**config.mk**
```make
export PLATFORM = asap7
export DESIGN_NAME = ex_muldiv
export DESIGN_NICKNAME = d
export VERILOG_FILES = /design/src/rtl/ex_muldiv.sv
export SDC_FILE = /design/constraint.sdc
export NUM_CORES = 1
export LEC_CHECK = 0
export ABC_CLOCK_PERIOD_IN_PS = 770
export BUFFER_PORTS_ARGS = -buffer_cell BUFx2_ASAP7_75t_R
export CELL_PAD_IN_SITES_DETAIL_PLACEMENT = 1
export CELL_PAD_IN_SITES_GLOBAL_PLACEMENT = 2
export CORE_ASPECT_RATIO = 0.5
export CORE_MARGIN = 1
export CORE_UTILIZATION = 38
export CORNER = TC
export DETAILED_ROUTE_END_ITERATION = 8
export GPL_ROUTABILITY_DRIVEN = 0
export PLACE_DENSITY_LB_ADDON = 0.15
export REMOVE_ABC_BUFFERS = 1
export SLEW_MARGIN = 20
export SYNTH_ARGS = -nofsm -noshare
export SYNTH_HDL_FRONTEND = slang
export SYNTH_SLANG_ARGS = --single-unit
```
**constraint.sdc**
```tcl
# times in ps, capacitances in fF
create_clock -name clk -period 770 [get_ports clk]
set_clock_uncertainty 5 [all_clocks]
set_input_delay 77 -clock clk [delete_from_list [all_inputs] [get_ports clk]]
set_output_delay 77 -clock clk [all_outputs]
set_load 0.5 [all_outputs]
```
**src/rtl/ex_muldiv.sv**
```systemverilog
//==============================================================================
// Module      : ex_muldiv
// Description : Iterative RV32M multiply/divide unit beside the execute stage.
//               Shift-add multiply (2*DATA_W-bit product) and restoring
//               shift-subtract divide, one bit per cycle, with a start/done
//               handshake, PC hold request and flush support.
// Optional    : EX_MULDIV_FAST_SPECIAL_EN - divide by zero, signed overflow
//               or a zero multiply operand completes IDLE -> DONE directly.
// Ports       : clk, rst (async, active high)
//               start_i, op_i[2:0], rs1_rdata, rs2_rdata, rd_waddr, flush_i
//               busy_o, hold_o, done_o, rd_waddr_o, rd_wdata_o
// Revision    : 1.0 - initial release
//==============================================================================
`default_nettype none

module ex_muldiv #(
    parameter int DATA_W     = 32,
    parameter int REG_ADDR_W = 5
) (
    input  logic                  clk,
    input  logic                  rst,
    input  logic                  start_i,
    input  logic [2:0]            op_i,
    input  logic [DATA_W-1:0]     rs1_rdata,
    input  logic [DATA_W-1:0]     rs2_rdata,
    input  logic [REG_ADDR_W-1:0] rd_waddr,
    input  logic                  flush_i,
    output logic                  busy_o,
    output logic                  hold_o,
    output logic                  done_o,
    output logic [REG_ADDR_W-1:0] rd_waddr_o,
    output logic [DATA_W-1:0]     rd_wdata_o
);

    localparam int CNT_W = $clog2(DATA_W + 1);
    localparam logic [CNT_W-1:0] CNT_LAST = CNT_W'(DATA_W - 1);
    localparam logic [DATA_W-1:0] MIN_NEG = {1'b1, {(DATA_W-1){1'b0}}};

    typedef enum logic [1:0] {
        IDLE = 2'd0,
        CALC = 2'd1,
        DONE = 2'd2
    } state_t;

    state_t state, state_next;

    // Latched operation context
    logic [2:0]            op_q;
    logic [REG_ADDR_W-1:0] rd_q;
    logic                  neg_q;       // negate the final magnitude
    logic                  div_zero_q;
    logic                  ovf_q;
    logic [DATA_W-1:0]     dividend_q;  // raw rs1, needed by the overrides
    logic [DATA_W-1:0]     opnd_q;      // multiplicand or divisor magnitude
    logic [DATA_W-1:0]     acc_hi;      // product high half / partial remainder
    logic [DATA_W-1:0]     acc_lo;      // multiplier bits / dividend->quotient
    logic [CNT_W-1:0]      cnt;

    // Special-case result shared by the fast path and the end-of-run override.
    // A zero multiply operand falls through to 0.
    function automatic logic [DATA_W-1:0] special_result(
        input logic              is_rem,
        input logic [DATA_W-1:0] dividend,
        input logic              div_zero,
        input logic              ovf
    );
        logic [DATA_W-1:0] res;
        res = '0;
        if (div_zero)
            res = is_rem ? dividend : '1;
        else if (ovf)
            res = is_rem ? '0 : dividend;
        return res;
    endfunction

    //--------------------------------------------------------------------------
    // Issue-side decode of the incoming operands
    //--------------------------------------------------------------------------
    logic              in_signed_a, in_signed_b;
    logic              in_neg_a, in_neg_b;
    logic [DATA_W-1:0] in_abs_a, in_abs_b;
    logic              in_div_zero, in_ovf, in_mul_zero, in_special;
    logic              launch;

    always_comb begin
        in_signed_a = !(op_i == 3'b011 || op_i == 3'b101 || op_i == 3'b111);
        in_signed_b = in_signed_a && (op_i != 3'b010);
        in_neg_a    = in_signed_a && rs1_rdata[DATA_W-1];
        in_neg_b    = in_signed_b && rs2_rdata[DATA_W-1];
        in_abs_a    = in_neg_a ? (~rs1_rdata + 1'b1) : rs1_rdata;
        in_abs_b    = in_neg_b ? (~rs2_rdata + 1'b1) : rs2_rdata;
        in_div_zero = op_i[2] && (rs2_rdata == '0);
        in_ovf      = op_i[2] && in_signed_b && (rs1_rdata == MIN_NEG) &&
                      (rs2_rdata == '1);
        in_mul_zero = !op_i[2] && ((rs1_rdata == '0) || (rs2_rdata == '0));
        in_special  = in_div_zero || in_ovf || in_mul_zero;
    end

    assign launch = (state == IDLE) && start_i && !flush_i;

    //--------------------------------------------------------------------------
    // One iteration step of the shared datapath
    //--------------------------------------------------------------------------
    logic [DATA_W:0]   mul_sum;
    logic [DATA_W:0]   div_shift;
    logic [DATA_W:0]   div_trial;
    logic [DATA_W-1:0] step_hi, step_lo;

    always_comb begin
        mul_sum   = {1'b0, acc_hi} + (acc_lo[0] ? {1'b0, opnd_q} : '0);
        div_shift = {acc_hi, acc_lo[DATA_W-1]};
        div_trial = div_shift - {1'b0, opnd_q};
        if (!op_q[2]) begin
            step_hi = mul_sum[DATA_W:1];
            step_lo = {mul_sum[0], acc_lo[DATA_W-1:1]};
        end else if (!div_trial[DATA_W]) begin
            // Trial subtraction did not borrow: keep it, quotient bit 1
            step_hi = div_trial[DATA_W-1:0];
            step_lo = {acc_lo[DATA_W-2:0], 1'b1};
        end else begin
            step_hi = div_shift[DATA_W-1:0];
            step_lo = {acc_lo[DATA_W-2:0], 1'b0};
        end
    end

    //--------------------------------------------------------------------------
    // Sign fix-up and result selection from the final step
    //--------------------------------------------------------------------------
    logic [2*DATA_W-1:0] prod_s;
    logic [DATA_W-1:0]   quot_s, rem_s, final_res;

    always_comb begin
        prod_s = neg_q ? (~{step_hi, step_lo} + 1'b1) : {step_hi, step_lo};
        quot_s = neg_q ? (~step_lo + 1'b1) : step_lo;
        rem_s  = neg_q ? (~step_hi + 1'b1) : step_hi;
        if (div_zero_q || ovf_q)
            final_res = special_result(op_q[1], dividend_q, div_zero_q, ovf_q);
        else if (op_q[2])
            final_res = op_q[1] ? rem_s : quot_s;
        else if (op_q[1:0] == 2'b00)
            final_res = prod_s[DATA_W-1:0];
        else
            final_res = prod_s[2*DATA_W-1:DATA_W];
    end

    //--------------------------------------------------------------------------
    // FSM
    //--------------------------------------------------------------------------
    always_ff @(posedge clk or posedge rst) begin
        if (rst)
            state <= IDLE;
        else
            state <= state_next;
    end

    always_comb begin
        state_next = state;
        case (state)
            IDLE: begin
                if (launch) begin
`ifdef EX_MULDIV_FAST_SPECIAL_EN
                    state_next = in_special ? DONE : CALC;
`else
                    state_next = CALC;
`endif
                end
            end
            CALC: begin
                if (flush_i)
                    state_next = IDLE;
                else if (cnt == CNT_LAST)
                    state_next = DONE;
            end
            DONE:    state_next = IDLE;
            default: state_next = IDLE;
        endcase
    end

    assign busy_o = (state == CALC);
    assign hold_o = launch || (state == CALC);
    assign done_o = (state == DONE);

    //--------------------------------------------------------------------------
    // Datapath and output registers
    //--------------------------------------------------------------------------
    always_ff @(posedge clk or posedge rst) begin
        if (rst) begin
            op_q       <= '0;
            rd_q       <= '0;
            neg_q      <= 1'b0;
            div_zero_q <= 1'b0;
            ovf_q      <= 1'b0;
            dividend_q <= '0;
            opnd_q     <= '0;
            acc_hi     <= '0;
            acc_lo     <= '0;
            cnt        <= '0;
            rd_waddr_o <= '0;
            rd_wdata_o <= '0;
        end else if (launch) begin
            op_q       <= op_i;
            rd_q       <= rd_waddr;
            // Remainder follows the dividend; product/quotient follow the XOR
            neg_q      <= (op_i[2] && op_i[1]) ? in_neg_a : (in_neg_a ^ in_neg_b);
            div_zero_q <= in_div_zero;
            ovf_q      <= in_ovf;
            dividend_q <= rs1_rdata;
            opnd_q     <= op_i[2] ? in_abs_b : in_abs_a;
            acc_hi     <= '0;
            acc_lo     <= op_i[2] ? in_abs_a : in_abs_b;
            cnt        <= '0;
`ifdef EX_MULDIV_FAST_SPECIAL_EN
            if (in_special) begin
                rd_waddr_o <= rd_waddr;
                rd_wdata_o <= special_result(op_i[1], rs1_rdata, in_div_zero, in_ovf);
            end
`endif
        end else if (state == CALC && !flush_i) begin
            acc_hi <= step_hi;
            acc_lo <= step_lo;
            cnt    <= cnt + 1'b1;
            if (cnt == CNT_LAST) begin
                rd_waddr_o <= rd_q;
                rd_wdata_o <= final_res;
            end
        end
    end

endmodule

`default_nettype wire

```
==> qor.csv <==
stage,metric,value,unit
die,initial_core_util,38.4,%
timing,rsz0062_at_grt,false,
cts,clk_pin_slew,15,ps
timing,tightest_slew,252,ps
yosys,yosysWarnings,1,
timing,max_freq,1320,MHz
routing,wl_m3,4.98,mm
routing,routed_via_density,9.13,
die,row_count,76,
timing,hold_slack,10.6,ps
die,die_x,43.4,um
cells_and_area,diodes,0,
place,dp_hpwl,8.53,mm
cts,htreeDepth,4,
yosys,yosys-top-cells-area,"DFFASRHQNx1 21%, XNOR2x2 11%, AO21x1 6.4%, OA21x2 6.3%, AND2x2 5.4%",
routing,route.layer.m2.wl,4.81,mm
place,io_buffers,115,
worst_setup_path,worstPathMaxFanout,21,
worst_setup_path,rrSetupSlack,14,ps
yosys,synth_area,326,um^2
power,p_leak,280,nW
power,p_total,3.02,mW
min_path,hold_end,dividend_q[15]$_DFFE_PP0P_,
global_route,grt_first_pass_wirelength,15.8,mm
cells_and_area,fillers,5378,
cts,clock_latency,92,ps
worst_setup_path,path_buf_inv,0,
cts,clk_path_buf_depth,2,
yosys,yosysTopAreaCell,DFFASRHQNx1,
min_path,holdPathStages,2,
global_route,grt_max_degree,96,
routing,drt_iter0_drc,731,
routing,drt_wl_total,11.2,mm
power,power.density,8650,nW/um^2
yosys,synth_seq_cells,184,
die,placeableCoreArea,849,um^2
timing,setup_violations,0,
routing,m4RoutedLength,1.25,mm
worst_setup_path,worstSetupPathType,reg2reg,
timing,slew_violations,0,
timing,finalHoldViolCount,0,
timing,fin_crit,756,ps
yosys,yosysSeqAreaShare,21.4,%
die,die_y,22.7,um
worst_setup_path,crit_chain,XNOR2x2 > AND2x2 > AO32x1 > AO211x2 > AO221x1 > AO22x2 > OR3x2 > AO33x2 > OR3x1 > AND5x1 > AND3x1 > AO21x1 > XOR2x2 > OA211x2 > OA31x2,
die,die_area,986,um^2
cells_and_area,layoutNonFillerInstCount,3069,
flow_run,cap_violations,0,
cells_and_area,area_growth,7.18,%
routing,highest_layer,M6,
cts,cts_made_buffers,17,
routing,firstDrtPassIters,4,
timing,setup_ws,13.7,ps
worst_setup_path,cp.depth,15,
min_path,min-delay-start,rs1_rdata[15],
worst_setup_path,startpoint_type,flip-flop,
outcome,status,finished clean,
cts,clock_sinks,184,
routing,ant_nets,0,
yosys,synth_top_area_share,21.4,%
die,num_io_pins,116,
worst_setup_path,worstReg2RegStart,acc_hi[18]$_DFFE_PP0P_,
yosys,yosysMostFrequentCell,AO21x1,
routing,wl_per_cell,3.66,um
cts,root_buffer,BUFx8,
routing,drcViolationCount,0,
worst_setup_path,reg2reg_depth,15,
yosys,synthTopCellsByCount,"238 x AO21x1, 219 x XNOR2x2, 202 x AND2x2",
worst_setup_path,path_delay_family,compound AO/OA/AOI/OAI gates,
worst_setup_path,end_kind,flip-flop,
timing,period_share,98.2,%
cts,cts_tree,built,
place,numPlacedInstances,3023,
global_route,grt-ovfl-total,0,
timing,relSlewSlack,21.4,%
yosys,syn_avg_cell_area,0.123,um^2
global_route,track_usage,13.4,%
yosys,synthDistinctLibCells,54,
global_route,grt_pass1_vias,24400,
power,peakVddDrop,2.48,mV
worst_setup_path,cpPeakStageDelay,87,ps
worst_setup_path,reg2reg_to,rd_wdata_o[26]$_DFFE_PP0P_,
routing,via_count,28012,
worst_setup_path,worst-endpoint-arrival,816,ps
cells_and_area,drive_gt1_share,43.1,%
worst_setup_path,critPathRequiredTime,829,ps
yosys,async_flop_share,100,%
worst_setup_path,cpMaxStageDelayCell,DFFASRHQNx1,
cells_and_area,final_nets,2945,
min_path,hold_class,in2reg,
yosys,synthFlopType,DFFASRHQNx1,
yosys,netlist_instances,2647,
place,post-place-ws,41.6,ps
-- logic make-up (layout without fill, tap and decap cells) --
logic type	count (synthesis)	count (layout)	share of synthesized area (%)
adder cells (fa/ha/maj)	31	31	1.29
flip-flops	184	184	21.4
buffers and inverters	388	436	7.41
other	1	184	0.0134
AO/OA/AOI/OAI	876	876	31.3
AND/OR/NAND/NOR	903	903	25.6
XOR/XNOR	264	264	13.0
-- state kept, by name, indices dropped and copies added (netlist names) --
| signal | count |
|---|---|
| acc_hi | 32 |
| acc_lo | 32 |
| cnt | 6 |
| div_zero_q | 1 |
| dividend_q | 32 |
| neg_q | 1 |
| op_q | 3 |
| opnd_q | 32 |
| ovf_q | 1 |
| rd_q | 5 |
| rd_waddr_o | 5 |
| rd_wdata_o | 32 |
| state | 2 |
-- how the worst max path moves through the flow --
| stage | from | slack, ps | to |
|---|---|---|---|
| after floorplan | op_q[2]$_DFFE_PP0P_ | -421 | rd_wdata_o[12]$_DFFE_PP0P_ |
| after global placement | acc_hi[18]$_DFFE_PP0P_ | 49 | rd_wdata_o[28]$_DFFE_PP0P_ |
| after detailed placement | acc_hi[18]$_DFFE_PP0P_ | 42 | rd_wdata_o[26]$_DFFE_PP0P_ |
| after CTS | acc_hi[18]$_DFFE_PP0P_ | 30 | rd_wdata_o[26]$_DFFE_PP0P_ |
| after global routing | acc_hi[18]$_DFFE_PP0P_ | 7 | rd_wdata_o[26]$_DFFE_PP0P_ |
| final | acc_hi[18]$_DFFE_PP0P_ | 14 | rd_wdata_o[26]$_DFFE_PP0P_ |
-- worst reg2reg max path, delay by kind of cell, from the launching register on --
family / cells / stage delay (ps)
xor gates and xnor gates: 2 / 86
AOI/OAI and AO/OA: 8 / 308
and+or+nand+nor: 5 / 245
DFF: 1 / 87
-- stage by stage --
step | util, % | TNS (ps) | instance area, um^2
5_1_grt | 41.2 | 0 | 349
2_1_floorplan | - | -20010 | 317
4_1_cts | 41.1 | 0 | 349
3_5_place_dp | 40.2 | 0 | 341
3_3_place_gp | 40.2 | 0 | 341
6_report | 41.2 | 0 | 349
-- cells in the final DEF, fill, tap and decap left out, types with 18 or more instances in the layout --
cell         synthesis  routed
INVx1              168     165
OAI22x1             27      27
AO221x1             29      29
NAND2x1            174     174
OR4x1               52      52
XOR2x2              44      44
DFFASRHQNx1        184     184
AOI22x1             20      20
BUFx2              186     131
TIEHIx1              1     184
AOI21x1             51      51
AND4x1              66      66
OAI21x1             49      49
AND3x1              84      84
OA211x2            108     108
NOR2x1              64      64
AO22x1              25      25
MAJx2               29      29
OR5x1               18      18
AO21x1             238     238
OR2x2               81      81
AND5x1              26      26
BUFx3               25      97
XNOR2x2            219     219
OA21x2             200     200
AND2x2             202     202
OR3x1              115     115
AO32x1              33      33
-- final cells by class --
| class | count | area, um^2 | area share [%] |
|---|---|---|---|
| multi-input combinational | 2074 | 232 | 66.4 |
| sequential | 184 | 69.8 | 20.0 |
| timing repair buffer | 237 | 19.7 | 5.64 |
| tie | 184 | 8.05 | 2.30 |
| inverter | 169 | 7.49 | 2.15 |
| clock buffer | 21 | 5.93 | 1.70 |
| tap | 191 | 5.57 | 1.59 |
| clock inverter | 9 | 0.831 | 0.238 |
-- power by group --
group | leakage, nW | switching, mW | internal (mW) | total (mW)
Clock | 10.3 | 0.132 | 0.168 | 0.300
Sequential | 33.2 | 0.0885 | 0.341 | 0.429
Combinational | 236 | 1.19 | 1.10 | 2.29
-- per-layer routing --
metal	vias to the layer above	global-route usage (%)
M7	-	0
M6	0	0.505
M5	6	2.10
M4	156	5.10
M3	1709	24.7
M2	16379	33.4
M1	9762	-
-- repair_timing --
action                    4_1_cts  5_1_grt
resized for setup               0        0
setup buffers                   0        0
hold buffers                   15        0
hold endpoints to repair       33        0
Power figures use the tool's default switching activity.
